**src/rtl/updown_sweep_ctrl_if.sv**
```systemverilog
// rtl/updown_sweep_ctrl_if.sv - counter-side signal bundle between the sweep sequencer and the up/down counter
interface updown_sweep_ctrl_if #(
    parameter int WIDTH = 3
);
    logic             cnt_en;
    logic             cnt_mode;
    logic             cnt_ld;
    logic [WIDTH-1:0] cnt_d;
    logic [WIDTH-1:0] cnt_q;

    modport master (output cnt_en, cnt_mode, cnt_ld, cnt_d, input cnt_q);
    modport slave  (input cnt_en, cnt_mode, cnt_ld, cnt_d, output cnt_q);
endinterface

```
**src/rtl/updown_sweep_ctrl.sv**
```systemverilog
// rtl/updown_sweep_ctrl.sv - ping-pong sweep sequencer for an up/down counter
// Optional hold input enabled by defining SWEEP_CTRL_HOLD_EN.
module updown_sweep_ctrl #(
    parameter int WIDTH = 3,
    parameter int DWELL = 2
) (
    input  logic                clk,
    input  logic                reset,
    input  logic                start,
    input  logic                stop,
`ifdef SWEEP_CTRL_HOLD_EN
    input  logic                hold,
`endif
    input  logic [WIDTH-1:0]    lo,
    input  logic [WIDTH-1:0]    hi,
    input  logic [7:0]          n_sweeps,
    updown_sweep_ctrl_if.master cnt,
    output logic                busy,
    output logic                done,
    output logic                aborted,
    output logic                err,
    output logic [7:0]          sweeps
);
    localparam int DCW = (DWELL > 1) ? $clog2(DWELL) : 1;

    typedef enum logic [2:0] {
        S_IDLE,
        S_LOAD,
        S_UP,
        S_DWELL_HI,
        S_DOWN,
        S_DWELL_LO
    } state_t;

    state_t           state;
    logic [WIDTH-1:0] lo_r;
    logic [WIDTH-1:0] hi_r;
    logic [7:0]       n_r;
    logic [DCW-1:0]   dwell_cnt;
    logic             mode_r;
    logic             ld_r;
    logic             hold_w;
    logic             cnt_en_w;
    logic             dwell_last;
    logic [7:0]       sweeps_inc;

`ifdef SWEEP_CTRL_HOLD_EN
    assign hold_w = hold;
`else
    assign hold_w = 1'b0;
`endif

    assign dwell_last = (dwell_cnt == DCW'(DWELL - 1));
    assign sweeps_inc = sweeps + 8'd1;

    // Gating with stop keeps the counter frozen on the abort edge itself.
    always_comb begin
        cnt_en_w = 1'b0;
        if (!stop && !hold_w) begin
            if (state == S_UP)
                cnt_en_w = (cnt.cnt_q < hi_r);
            else if (state == S_DOWN)
                cnt_en_w = (cnt.cnt_q > lo_r);
        end
    end

    assign cnt.cnt_en   = cnt_en_w;
    assign cnt.cnt_mode = mode_r;
    assign cnt.cnt_ld   = ld_r;
    assign cnt.cnt_d    = lo_r;

    always_ff @(posedge clk or posedge reset) begin
        if (reset) begin
            state     <= S_IDLE;
            lo_r      <= '0;
            hi_r      <= '0;
            n_r       <= '0;
            dwell_cnt <= '0;
            mode_r    <= 1'b0;
            ld_r      <= 1'b0;
            busy      <= 1'b0;
            done      <= 1'b0;
            aborted   <= 1'b0;
            err       <= 1'b0;
            sweeps    <= '0;
        end else begin
            done    <= 1'b0;
            aborted <= 1'b0;
            err     <= 1'b0;
            ld_r    <= 1'b0;
            if (state != S_IDLE && stop) begin
                state   <= S_IDLE;
                busy    <= 1'b0;
                mode_r  <= 1'b0;
                aborted <= 1'b1;
            end else begin
                case (state)
                    S_IDLE: begin
                        if (start && !stop) begin
                            if (lo < hi) begin
                                lo_r   <= lo;
                                hi_r   <= hi;
                                n_r    <= n_sweeps;
                                sweeps <= '0;
                                ld_r   <= 1'b1;
                                busy   <= 1'b1;
                                state  <= S_LOAD;
                            end else begin
                                err <= 1'b1;
                            end
                        end
                    end
                    S_LOAD: state <= S_UP;
                    S_UP: begin
                        if (!hold_w && cnt.cnt_q >= hi_r) begin
                            dwell_cnt <= '0;
                            state     <= S_DWELL_HI;
                        end
                    end
                    S_DWELL_HI: begin
                        if (!hold_w) begin
                            if (dwell_last) begin
                                mode_r <= 1'b1;
                                state  <= S_DOWN;
                            end else begin
                                dwell_cnt <= dwell_cnt + 1'b1;
                            end
                        end
                    end
                    S_DOWN: begin
                        if (!hold_w && cnt.cnt_q <= lo_r) begin
                            mode_r    <= 1'b0;
                            dwell_cnt <= '0;
                            state     <= S_DWELL_LO;
                        end
                    end
                    S_DWELL_LO: begin
                        if (!hold_w) begin
                            if (dwell_last) begin
                                sweeps <= sweeps_inc;
                                if (n_r != 8'd0 && sweeps_inc == n_r) begin
                                    busy  <= 1'b0;
                                    done  <= 1'b1;
                                    state <= S_IDLE;
                                end else begin
                                    state <= S_UP;
                                end
                            end else begin
                                dwell_cnt <= dwell_cnt + 1'b1;
                            end
                        end
                    end
                    default: state <= S_IDLE;
                endcase
            end
        end
    end
endmodule

```
**src/flat_wrapper.sv**
```systemverilog
// flat-port wrapper written by rule: the top's interface ports become plain ports
module updown_sweep_ctrl_flat 
#(
    parameter int WIDTH = 3,
    parameter int DWELL = 2
)
  (clk, reset, start, stop, lo, hi, n_sweeps, busy, done, aborted, err, sweeps, cnt_cnt_en, cnt_cnt_mode, cnt_cnt_ld, cnt_cnt_d, cnt_cnt_q);
  updown_sweep_ctrl_if #(.WIDTH(WIDTH)) cnt_i ();
  input  logic clk;
  input  logic reset;
  input  logic start;
  input  logic stop;
  input  logic [WIDTH-1:0] lo;
  input  logic [WIDTH-1:0] hi;
  input  logic [7:0] n_sweeps;
  output logic busy;
  output logic done;
  output logic aborted;
  output logic err;
  output logic [7:0] sweeps;
  output wire logic [$bits(cnt_i.cnt_en)-1:0] cnt_cnt_en;
  output wire logic [$bits(cnt_i.cnt_mode)-1:0] cnt_cnt_mode;
  output wire logic [$bits(cnt_i.cnt_ld)-1:0] cnt_cnt_ld;
  output wire logic [$bits(cnt_i.cnt_d)-1:0] cnt_cnt_d;
  input wire logic [$bits(cnt_i.cnt_q)-1:0] cnt_cnt_q;
  assign cnt_cnt_en = cnt_i.cnt_en;
  assign cnt_cnt_mode = cnt_i.cnt_mode;
  assign cnt_cnt_ld = cnt_i.cnt_ld;
  assign cnt_cnt_d = cnt_i.cnt_d;
  assign cnt_i.cnt_q = cnt_cnt_q;
  updown_sweep_ctrl #(.WIDTH(WIDTH), .DWELL(DWELL)) u_core (.clk(clk), .reset(reset), .start(start), .stop(stop), .lo(lo), .hi(hi), .n_sweeps(n_sweeps), .cnt(cnt_i), .busy(busy), .done(done), .aborted(aborted), .err(err), .sweeps(sweeps));
endmodule
```
**config.mk**
```make
export PLATFORM = ihp-sg13g2
export DESIGN_NAME = updown_sweep_ctrl_flat
export DESIGN_NICKNAME = d
export VERILOG_FILES = /design/src/rtl/updown_sweep_ctrl_if.sv /design/src/rtl/updown_sweep_ctrl.sv /design/src/flat_wrapper.sv
export SDC_FILE = /design/constraint.sdc
export NUM_CORES = 1
export LEC_CHECK = 0
export BUFFER_PORTS_ARGS = -buffer_cell sg13g2_buf_2
export CAP_MARGIN = 20
export CORE_MARGIN = 22
export CORE_UTILIZATION = 59
export DETAILED_ROUTE_END_ITERATION = 7
export MAX_ROUTING_LAYER = Metal4
export PLACE_DENSITY = 0.86
export SYNTH_ARGS = -nofsm -noshare
export SYNTH_HDL_FRONTEND = slang
export SYNTH_SLANG_ARGS = --single-unit
```
**constraint.sdc**
```tcl
create_clock -name clk -period 2.68 [get_ports clk]
set_input_delay 0.134 -clock clk [delete_from_list [all_inputs] [get_ports clk]]
set_output_delay 0.134 -clock clk [all_outputs]
set_load 0.01 [all_outputs]
```
==> results by group, run 1 <==
STA
  • Period minus WS final: approximately 1.4 ns
  • Final worst setup slack: 1.27 ns
  • Max-slew violation count: 0
  • Hold WS: 0.0776 ns
  • RSZ-0062 raised after global routing: no
  • Max frequency: 0.708 GHz
  • Setup_tns: 0 ns
  • Final clock skew: 0.00600 ns
  • Worst Tran Pin Value: 0.388 ns
  • Final Hold Viols: 0
  • Max-fanout violation count: 0
  • # setup viols final: 0
  • Crit share post-route: 0.527
  • Worst slew margin: 0.845

Run
  • MaxCap Viol Count: 0

Global route
  • Metal4 usage: 0
  • First-pass GRT wire length: ~9800 um
  • Metal2 global-route usage: 0.144
  • Largest net degree at the start of global routing: 9
  • Vias in the first global route: 1665
  • Grt ovf: 0
  • Most Crowded Layer GR: Metal2
  • GR Layer Usage Metal3: 0.113
  • Gr usage total: 0.0881
  • Initial antenna violation count: 0

Detailed routing
  • WL/cell: 24.0 um
  • Antenna Nets Post-Route: 0
  • Vias/cell: approximately 6.3
  • Violation count after the first detailed-route iteration: 81
  • Vias post-DR: 1580
  • TritonRoute pass-1 iters: 4
  • # DRC: 0
  • WL final: roughly 6000 um

Logic synthesis
  • Syn Area/Cell: 16.3 um^2
  • Largest family of logic cells by synthesized area: simple AND/OR/NAND/NOR gates
  • Main synth FF type: dfrbpq_1
  • Synthesized cell area: 3310 um^2
  • Syn Inst Count: 203
  • Post-synthesis share of cell area spent on xor and xnor gates: 0.0219
  • Ranking of synthesized cells by area: dfrbpq_1 47%, o21ai_1 7.4%, mux2_1 7.1%
  • Yosys top cell by area: dfrbpq_1
  • Register bit total from synthesis: 32
  • Post-synthesis simple-gate area fraction: 0.226
  • Most frequent cell after synthesis: dfrbpq_1
  • Syn_nets: 224
  • Post-synthesis mux area share: 0.0713
  • Post-synthesis compound-gate area fraction: 0.144
  • Synth unique cells: 30
  • Yosys top cell area share: 0.474
  • Synth cell count leaders: 32 x dfrbpq_1, 27 x o21ai_1, 15 x a21oi_1, 14 x nor2_1
  • Sequential area share after synthesis: 0.474
  • Synthesis Warnings: 1

Finish
  • Synthesis-to-finish area growth: 12.8%
  • Share of post-route cells with drive strength above 1: 0.198
  • Final #Nets: 275
  • Non-Filler Instances: 252
  • Inserted Diodes: 0

Clock network
  • TritonCTS clock tree: built
  • Post-CTS setup buffer count: 0
  • Resized cells post-CTS: 0
  • Max H-tree Level: 3
  • Hold-fix buffers, CTS: 0
  • Clock buffer depth: 2
  • TritonCTS Sinks: 32
  • CTS Root Cell: buf_4
  • CTS buffer count: 9
  • Worst skew pair latency: 0.22 ns
  • Reg clk slew, reported paths: 0.04 ns

Power and ir drop
  • Pwr Density: approximately 410 nW/um^2
  • Switching Fraction: 0.244
  • Sequential Power Share: 0.613
  • Logic pwr share: 0.237
  • Pint: between 1 and 1.5 mW
  • Net switching power figure: 0.369 mW
  • Worst VDD drop: 4900 uV
  • Leak: between 100 and 150 nW
  • Clock network fraction of design power: 0.150

Die
  • Die ar.: 14100 um^2
  • Tap cells: 0
  • Initial Utilization: 0.619
  • I/O pins: 39
  • Die Ht: ~120 um
  • Die W: 119 um
  • Row cnt: 19
  • Core Area: 5340 um^2

Critical path
  • Critical Path RT: 2.78 ns
  • CP Launch Type: flip-flop
  • Critical path arrival: 1.52 ns
  • Critical Path Fanout Max: 8
  • CP Capture Type: flip-flop
  • WS Path Type: flip-flop to flip-flop

Hold path
  • Worst hold path type: input pin to flip-flop

Place
  • PortBufs: 38
  • Placement Setup Slack: 1.28 ns
  • Dpl cells: 243
  • HPWL after detailed placement: 4750 um
  • Routability Congestion: 0.666

Run status
  • Status: completed
==> per-stage QoR <==
step                      instance area, um^2  utilization  power [mW]
final                                    3730        0.698        1.52
after global routing                     3730        0.698        1.60
after CTS                                3730        0.698        1.52
after global placement                   3600        0.674        1.28
after detailed placement                 3600        0.674        1.29
after floorplan                          3310            -        1.18
==> layout make-up <==
| type | count | area [um^2] |
|---|---|---|
| Fill cell | 252 | 1610 |
| Sequential cell | 32 | 1570 |
| Multi-Input combinational cell | 148 | 1530 |
| Timing Repair Buffer | 50 | 432 |
| Clock buffer | 9 | 131 |
| Inverter | 13 | 70.8 |
==> cells by family after synthesis <==
family | after synthesis
buffers and inverters | 23
multiplexers | 13
AND/OR/NAND/NOR | 80
flip-flops | 32
AO/OA/AOI/OAI | 50
XOR/XNOR | 5
==> cell usage in the layout, fill, tap and decap left out, types with 2 or more instances in the layout <==
| cell | count |
|---|---|
| nor2_1 | 14 |
| or4_1 | 2 |
| nand2_1 | 13 |
| nand2b_1 | 8 |
| xor2_1 | 2 |
| or2_1 | 2 |
| inv_1 | 13 |
| nand4_1 | 6 |
| nand3_1 | 9 |
| mux2_1 | 13 |
| nor3_1 | 9 |
| a21oi_1 | 15 |
| a21o_1 | 4 |
| nor2b_1 | 4 |
| and3_1 | 4 |
| and2_1 | 2 |
| dfrbpq_1 | 32 |
| xnor2_1 | 3 |
| o21ai_1 | 27 |
| a22oi_1 | 4 |
| and4_1 | 2 |
| buf_1 | 12 |
| buf_4 | 9 |
| buf_2 | 38 |
==> final timing paths <==
check | cells past startpoint | end | slack [ns] | start
min in group asynchronous | 2 | u_core.cnt.cnt_ld$_DFF_PP0_ | 0.23 | reset
worst max-delay path | 6 | u_core.state[1]$_DFFE_PP0P_ | 1.27 | u_core.sweeps[2]$_DFFE_PP0P_
worst min-delay path | 3 | u_core.n_r[6]$_DFFE_PP0P_ | 0.08 | n_sweeps[6]
worst min register to register | 2 | u_core.cnt.cnt_mode$_DFFE_PP0P_ | 0.31 | u_core.cnt.cnt_mode$_DFFE_PP0P_
worst max register to register | 6 | u_core.state[1]$_DFFE_PP0P_ | 1.27 | u_core.sweeps[2]$_DFFE_PP0P_
max in group asynchronous | 5 | u_core.dwell_cnt$_DFFE_PP0P_ | 1.72 | reset
==> power groups by stage <==
stage	sequential, mW	clock, mW	combinational (mW)
floorplan	0.910	0	0.269
global placement	0.931	0	0.349
detailed placement	0.937	0	0.355
CTS	0.930	0.232	0.357
global route	0.946	0.253	0.400
finish	0.929	0.228	0.359
==> worst max-delay path, stage by stage (launching register included) <==
cell and delay, ns:
dfrbpq_1 0.25, and3_1 0.24, and4_1 0.28, nand4_1 0.14
nand4_1 0.06, nand4_1 0.16, a21o_1 0.16
==> metal layers <==
metal   vias to the layer above  routed length [um]
Metal5                        -                   0
Metal3                       35                2980
Metal2                      709                2910
Metal4                        0                 148
Metal1                      836                   -
==> sequential cells by signal, summed over array words and instances (netlist names) <==
signal,cells
u_core.aborted,1
u_core.busy,1
u_core.cnt.cnt_d,3
u_core.cnt.cnt_ld,1
u_core.cnt.cnt_mode,1
u_core.done,1
u_core.dwell_cnt,1
u_core.err,1
u_core.hi_r,3
u_core.n_r,8
u_core.state,3
u_core.sweeps,8
No activity file was read; power rests on OpenSTA's default activity.
==> inputs of run 2 (changes only) <==
ABC_AREA = 1   (was unset)
CORE_UTILIZATION = 50   (was 59)
PLACE_DENSITY = 0.78   (was 0.86)
clock period = 1.2 ns   (was 2.68 ns; I/O delays follow)
==> run 2 against run 1 <==
Against the previous run:
- the run now ends with setup timing unresolved
- count of clock-buffer cells in the layout increased by 7
- critical endpoint unchanged
- power grew 140%
- synthesized cell count rose by 7.9%
- sequential cell count did not move
- final cell count up 21%
- global-route usage fell by 0.59 points
- highest routed layer unchanged
==> results by group, run 2 <==
Place
  • PortBufs: 38 (unchanged)
  • HPWL after detailed placement: 4750 um (-0.11%)
  • Routability Congestion: 0.657 (-1.4%)
  • Placement Setup Slack: -0.0581 ns (-1.34 ns)
  • Dpl cells: 279 (+15%)

Logic synthesis
  • Yosys top cell area share: 0.499 (+0.0249)
  • Synthesized cell area: 3140 um^2 (-5.0%)
  • Main synth FF type: dfrbpq_1
  • Post-synthesis share of cell area spent on xor and xnor gates: 0.0185 (-0.00346)
  • Ranking of synthesized cells by area: dfrbpq_1 50%, nand2_1 14%, nor2_1 4.6%
  • Register bit total from synthesis: 32 (unchanged)
  • Syn_nets: 240 (+7.1%)
  • Sequential area share after synthesis: 0.499 (+0.0249)
  • Synthesis Warnings: 1 (unchanged)
  • Syn Inst Count: 219 (+7.9%)
  • Post-synthesis simple-gate area fraction: 0.323 (+0.0973)
  • Synth unique cells: 24 (-20%)
  • Yosys top cell by area: dfrbpq_1
  • Post-synthesis mux area share: 0.0346 (-0.0367)
  • Largest family of logic cells by synthesized area: simple AND/OR/NAND/NOR gates
  • Synth cell count leaders: 61 x nand2_1, 32 x dfrbpq_1, 24 x inv_1, 20 x nor2_1, 15 x nand3_1
  • Post-synthesis compound-gate area fraction: 0.0784 (-0.0652)
  • Syn Area/Cell: 14.4 um^2 (-12%)
  • Most frequent cell after synthesis: nand2_1

Clock network
  • CTS Root Cell: buf_4
  • Worst skew pair latency: 0.22 ns (about the same)
  • TritonCTS Sinks: 32 (unchanged)
  • CTS buffer count: 9 (unchanged)
  • TritonCTS clock tree: built
  • Reg clk slew, reported paths: 0.04 ns (about the same)
  • Max H-tree Level: 3 (unchanged)
  • Clock buffer depth: 2 (unchanged)

Power and ir drop
  • Clock network fraction of design power: 0.163 (+0.013)
  • Worst VDD drop: 30200 uV (+520%)
  • Pint: 2.73 mW (+140%)
  • Sequential Power Share: 0.560 (-0.053)
  • Pwr Density: 916 nW/um^2 (+130%)
  • Switching Fraction: 0.263 (+0.0195)
  • Net switching power figure: 0.973 mW (+160%)
  • Logic pwr share: 0.277 (+0.040)
  • Leak: 141 nW (+16%)

Finish
  • Register area: 1580 um^2 (+0.69%)
  • Commonest cells after routing, fill and taps aside: 53 x nand2_1, 39 x buf_2, 32 x buf_1
  • Synthesis-to-finish area growth: 28.5%
  • Non-Filler Instances: 305 (+21%)
  • Share of post-route cells with drive strength above 1: 0.262 (+0.0639)
  • Commonest non-fill, non-tap cell in the layout: nand2_1
  • FILL cells: 327 (+30%)
  • Final Core Density: 0.675 (-0.0236)
  • Inserted Diodes: 0 (unchanged)
  • Biggest regs: u_core.n_r x8, u_core.sweeps x8
  • Area taken by multi-input logic gates: 1470 um^2 (-3.8%)
  • Final #Nets: 321 (+17%)

Detailed routing
  • Antenna Nets Post-Route: 0 (unchanged)
  • WL/cell: 20.1 um (-16%)
  • Vias post-DR: 1637 (+3.6%)
  • TritonRoute pass-1 iters: 4 (unchanged)
  • WL final: 6140 um (+1.5%)
  • Violation count after the first detailed-route iteration: 81 (unchanged)
  • # DRC: 0 (unchanged)
  • Vias/cell: 5.37 (-14%)

Global route
  • Grt ovf: 0 (unchanged)
  • Initial antenna violation count: 0 (unchanged)
  • Vias in the first global route: 1694 (+1.7%)
  • First-pass GRT wire length: 9990 um (+2.4%)
  • Largest net degree at the start of global routing: 9 (unchanged)
  • Gr usage total: 0.0822 (-0.00593)

Run status
  • Status: finished, violations left
  • Violated checks: setup timing

Hold path
  • Worst hold path type: input pin to flip-flop
  • HP Start: n_sweeps[2]

Critical path
  • Crit. Startpoint: u_core.sweeps[0]$_DFFE_PP0P_
  • Reg2reg start: u_core.sweeps[0]$_DFFE_PP0P_
  • CP Capture Type: flip-flop
  • Critical Path RT: 1.31 ns (-1.47 ns)
  • Critical path arrival: 1.39 ns (-0.13 ns)
  • CP Launch Type: flip-flop
  • Critical Path Fanout Max: 5 (-3)
  • WS Path Type: flip-flop to flip-flop

Die
  • Initial Utilization: 0.525 (-0.0942)
  • Die Ht: 123 um (+3.7%)
  • Die W: 123 um (+3.7%)
  • Die ar.: 15200 um^2 (+7.5%)
  • I/O pins: 39 (unchanged)
  • Row cnt: 20 (+1)
  • Core Area: 5990 um^2 (+12%)
  • Tap cells: 0 (unchanged)

STA
  • Max-fanout violation count: 0 (unchanged)
  • Hold WS: 0.00737 ns (-0.0702 ns)
  • Final Hold Viols: 0 (unchanged)
  • Max frequency: 0.783 GHz (+11%)
  • Max-slew violation count: 0 (unchanged)
  • # setup viols final: 3 (+3)
  • RSZ-0062 raised after global routing: yes
  • Worst Tran Pin Value: 0.224 ns (-0.164 ns)
  • Period minus WS final: 1.28 ns (-0.134 ns)
  • Crit share post-route: 1.06 (+0.538)
  • Final clock skew: 0.00427 ns (-0.00173 ns)
  • Worst slew margin: 0.911 (+0.0653)
  • Final worst setup slack: -0.0774 ns (-1.35 ns)

Run
  • MaxCap Viol Count: 0 (unchanged)
## run 2: timing repair
item,in CTS,in global routing
setup endpoints to repair,4,27
setup buffers,3,4
pin swaps,3,4
endpoints found under the hold margin,3,0
gates resized for setup,1,16
gates cloned,0,0
hold buffers,3,0
## run 2: layout make-up
cell class,count,area share
Clock buffer,16,0.0449
Inverter,24,0.0328
Multi-Input combinational cell,161,0.365
Sequential cell,32,0.391
Timing Repair Buffer,72,0.167
## run 2: stage by stage
stage	power (mW)	setup TNS [ns]	cell area [um^2]
final	3.70	-0.179	4040
after global routing	3.91	-0.664	4040
after CTS	3.63	-0.0812	3960
after detailed placement	3.01	-0.0986	3710
after global placement	2.98	-0.0176	3710
after floorplan	2.68	-0.0172	3150
## run 2: kinds of logic after synthesis
| group | Yosys count |
|---|---|
| AOI/OAI and AO/OA | 26 |
| xor gates and xnor gates | 4 |
| buffers and inverters | 26 |
| DFF | 32 |
| muxes | 6 |
| and+or+nand+nor | 125 |
## run 2: power by group through the flow
| stage | Sequential, mW | Combinational, mW | Clock (mW) |
|---|---|---|---|
| after detailed placement | 2.08 | 0.933 | 0 |
| after CTS | 2.06 | 0.951 | 0.619 |
| final | 2.07 | 1.02 | 0.604 |
| after floorplan | 2.06 | 0.620 | 0 |
| after global routing | 2.10 | 1.14 | 0.666 |
| after global placement | 2.07 | 0.916 | 0 |
## run 2: routing by layer
| metal | GRT usage | wire length [um] | vias to the layer above |
|---|---|---|---|
| Metal3 | 0.0946 | 2690 | 24 |
| Metal2 | 0.148 | 3390 | 715 |
| Metal1 | - | - | 898 |
| Metal5 | - | 0 | - |
| Metal4 | 0 | 61 | 0 |
## run 2: path summary, 6_finish.rpt
path	endpoint	slack, ns	depth (start not counted)
max	u_core.state[1]$_DFFE_PP0P_	-0.08	12
min	u_core.n_r[2]$_DFFE_PP0P_	0.007	3
max reg2reg	u_core.state[1]$_DFFE_PP0P_	-0.08	12
min reg2reg	u_core.sweeps[1]$_DFFE_PP0P_	0.31	2
max in group asynchronous	u_core.sweeps[2]$_DFFE_PP0P_	0.74	3
min in group asynchronous	u_core.n_r[3]$_DFFE_PP0P_	0.16	2
## run 2: critical path, stage by stage (launching register included)
cell and delay (ns):
dfrbpq_2 0.21, nand3_1 0.12, nor2_2 0.11, nand4_1 0.16, buf_2 0.13, nand2_2 0.04
xnor2_1 0.08, nor2_2 0.08, nand2_2 0.07, nand2_2 0.05, nand2_2 0.05, nand2_2 0.04
nand2_2 0.04
==> inputs of run 3 (changes only) <==
SKIP_CTS_REPAIR_TIMING = 1   (was unset)
==> run 3 against run 2 <==
Against the previous run:
- the flow still finishes with violations (setup timing)
- routed wire length rose by 0.31%
- sequential share of layout area fell by 0.070 points
- fmax rose by 0.96%
- worst hold slack improved by 0.0018 ns
- register-to-register slack barely moved
- final cell count fell by 0.33%
- critical path type unchanged
- critical endpoint unchanged
==> results by group, run 3 (synthesis results as in run 2) <==
Run status
  • Status: finished, violations left
  • Violated checks: setup timing

STA
  • # setup viols final: 3 (unchanged)
  • Crit share post-route: 1.05 (-0.0101)
  • Worst slew margin: 0.910 (-0.00114)
  • Max-slew violation count: 0 (unchanged)
  • Hold WS: 0.00914 ns (+0.00177 ns)
  • Final Hold Viols: 0 (unchanged)
  • Worst Tran Pin Value: 0.227 ns (+0.00286 ns)
  • Period minus WS final: 1.27 ns (-0.0121 ns)
  • Max frequency: 0.790 GHz (+0.96%)
  • Final worst setup slack: -0.0653 ns (+0.0121 ns)
  • RSZ-0062 raised after global routing: yes
  • Max-fanout violation count: 0 (unchanged)
  • Final clock skew: 0.00445 ns (+0.000180 ns)

Clock network
  • TritonCTS Sinks: 32 (unchanged)
  • Reg clk slew, reported paths: 0.04 ns (about the same)
  • CTS Root Cell: buf_4
  • Max H-tree Level: 3 (unchanged)
  • Clock buffer depth: 2 (unchanged)
  • Worst skew pair latency: 0.22 ns (about the same)
  • CTS buffer count: 9 (unchanged)
  • TritonCTS clock tree: built

Run
  • MaxCap Viol Count: 0 (unchanged)

Finish
  • Design area: 4050 um^2 (+0.18%)
  • Final #Nets: 320 (-0.31%)
  • FILL cells: 323 (-1.2%)
  • Commonest cells after routing, fill and taps aside: 51 x nand2_1, 40 x buf_2, 30 x buf_1
  • Biggest regs: u_core.n_r x8, u_core.sweeps x8
  • Inserted Diodes: 0 (unchanged)
  • Register area: 1580 um^2 (unchanged)
  • Commonest non-fill, non-tap cell in the layout: nand2_1
  • Area taken by multi-input logic gates: 1490 um^2 (+0.86%)
  • Share of post-route cells with drive strength above 1: 0.276 (+0.0140)
  • Synthesis-to-finish area growth: 28.7%

Critical path
  • Critical path arrival: 1.38 ns (about the same)
  • WS Path Type: flip-flop to flip-flop
  • Critical Path Fanout Max: 5 (unchanged)
  • Critical Path RT: 1.31 ns (about the same)
  • R2R Setup Slk: -0.07 ns (about the same)
  • CP Launch Type: flip-flop
  • Worst Reg2Reg Path Length in Cells: 14 (+2)
  • Crit. Startpoint: u_core.sweeps[1]$_DFFE_PP0P_
  • CP Capture Type: flip-flop
  • Critical Path End: u_core.state[1]$_DFFE_PP0P_
  • Critical R2R Capture: u_core.state[1]$_DFFE_PP0P_
  • Reg2reg start: u_core.sweeps[1]$_DFFE_PP0P_

Global route
  • Grt ovf: 0 (unchanged)
  • Largest net degree at the start of global routing: 9 (unchanged)
  • GR Layer Usage Metal3: 0.0917 (-0.00299)
  • Gr usage total: 0.0805 (-0.00175)
  • First-pass GRT wire length: 9780 um (-2.1%)
  • Vias in the first global route: 1665 (-1.7%)
  • Most Crowded Layer GR: Metal2
  • Metal2 global-route usage: 0.146 (-0.00184)
  • Initial antenna violation count: 0 (unchanged)
  • Metal4 usage: 0 (unchanged)

Place
  • HPWL after detailed placement: 4750 um (unchanged)
  • Post-Place Cell Area: 3710 um^2 (unchanged)
  • PortBufs: 38 (unchanged)
  • Routability Congestion: 0.657 (unchanged)

Detailed routing
  • Vias post-DR: 1638 (+0.061%)
  • Vias/cell: 5.39 (+0.39%)
  • TritonRoute pass-1 iters: 4 (unchanged)
  • # DRC: 0 (unchanged)
  • WL final: 6160 um (+0.31%)
  • WL/cell: 20.3 um (+0.64%)
  • Violation count after the first detailed-route iteration: 81 (unchanged)
  • Antenna Nets Post-Route: 0 (unchanged)

Die
  • I/O pins: 39 (unchanged)
  • Tap cells: 0 (unchanged)
  • Die Ht: 123 um (unchanged)
  • Die W: 123 um (unchanged)
  • Row cnt: 20 (unchanged)
  • Initial Utilization: 0.525 (unchanged)
  • Die ar.: 15200 um^2 (unchanged)
  • Core Area: 5990 um^2 (unchanged)

Power and ir drop
  • Worst VDD drop: 13000 uV (-57%)
  • Leak: 141 nW (+0.40%)
  • Pwr Density: 918 nW/um^2 (+0.27%)

Hold path
  • Worst hold path type: input pin to flip-flop
  • HP Start: n_sweeps[2]
==> run 3: changes by cell type in the layout (fill, tap and decap cells not counted), sizes merged <==
cell,before,now
buf,85,84
==> run 3: layer usage <==
metal   up-vias  part of all wire  wire length, um
Metal1      898                 -                -
Metal3       28              0.43             2640
Metal5        -                 0                0
Metal2      712              0.56             3430
Metal4        0             0.015               91
==> run 3: worst min path at each step <==
| stage | endpoint | slack [ns] | cells past startpoint |
|---|---|---|---|
| 2_1_floorplan | u_core.state[2]$_DFFE_PP0P_ | 0.11 | 1 |
| 5_1_grt | u_core.cnt.cnt_d[0]$_DFFE_PP0P_ | 0.001 | 3 |
| 3_5_place_dp | u_core.state[2]$_DFFE_PP0P_ | 0.23 | 2 |
| 6_report | u_core.n_r[2]$_DFFE_PP0P_ | 0.009 | 3 |
| 3_3_place_gp | u_core.n_r[1]$_DFFE_PP0P_ | 0.22 | 3 |
| 4_1_cts | u_core.state[2]$_DFFE_PP0P_ | -0.01 | 2 |
==> run 3: report_power, final <==
group	internal [mW]	switching, mW	total (mW)
Sequential	1.91	0.161	2.07
Combinational	0.481	0.562	1.04
Clock	0.339	0.263	0.602
Total	2.73	0.986	3.72
==> run 3: per-stage QoR <==
step	cells	setup TNS (ns)	power [mW]	utilization	worst slack, ns
after floorplan	219	-0.0172	2.68	-	-0.00896
final	304	-0.141	3.72	0.676	-0.0653
after CTS	295	-0.169	3.62	0.649	-0.0700
after global routing	304	-0.558	3.93	0.676	-0.199
after global placement	279	-0.0176	2.98	0.619	-0.0111
after detailed placement	279	-0.0986	3.01	0.619	-0.0581
==> run 3: cell type report <==
cell class | count | area share
timing repair buffer | 71 | 0.165
inverter | 24 | 0.0327
multi-input combinational | 161 | 0.367
clock buffer | 16 | 0.0448
sequential | 32 | 0.390
==> run 3: critical path, stage by stage, from the launching register on <==
cell and delay (ns):
dfrbpq_2 0.20, buf_2 0.08, nand4_1 0.15, nand2b_1 0.12
nand2_1 0.07, nand2_1 0.04, nand2_1 0.06, nor2_2 0.07
nand2_2 0.06, nor2_2 0.06, nand2_2 0.07, nand2_2 0.05
nand2_2 0.05, nand2_2 0.04, nand2_2 0.04
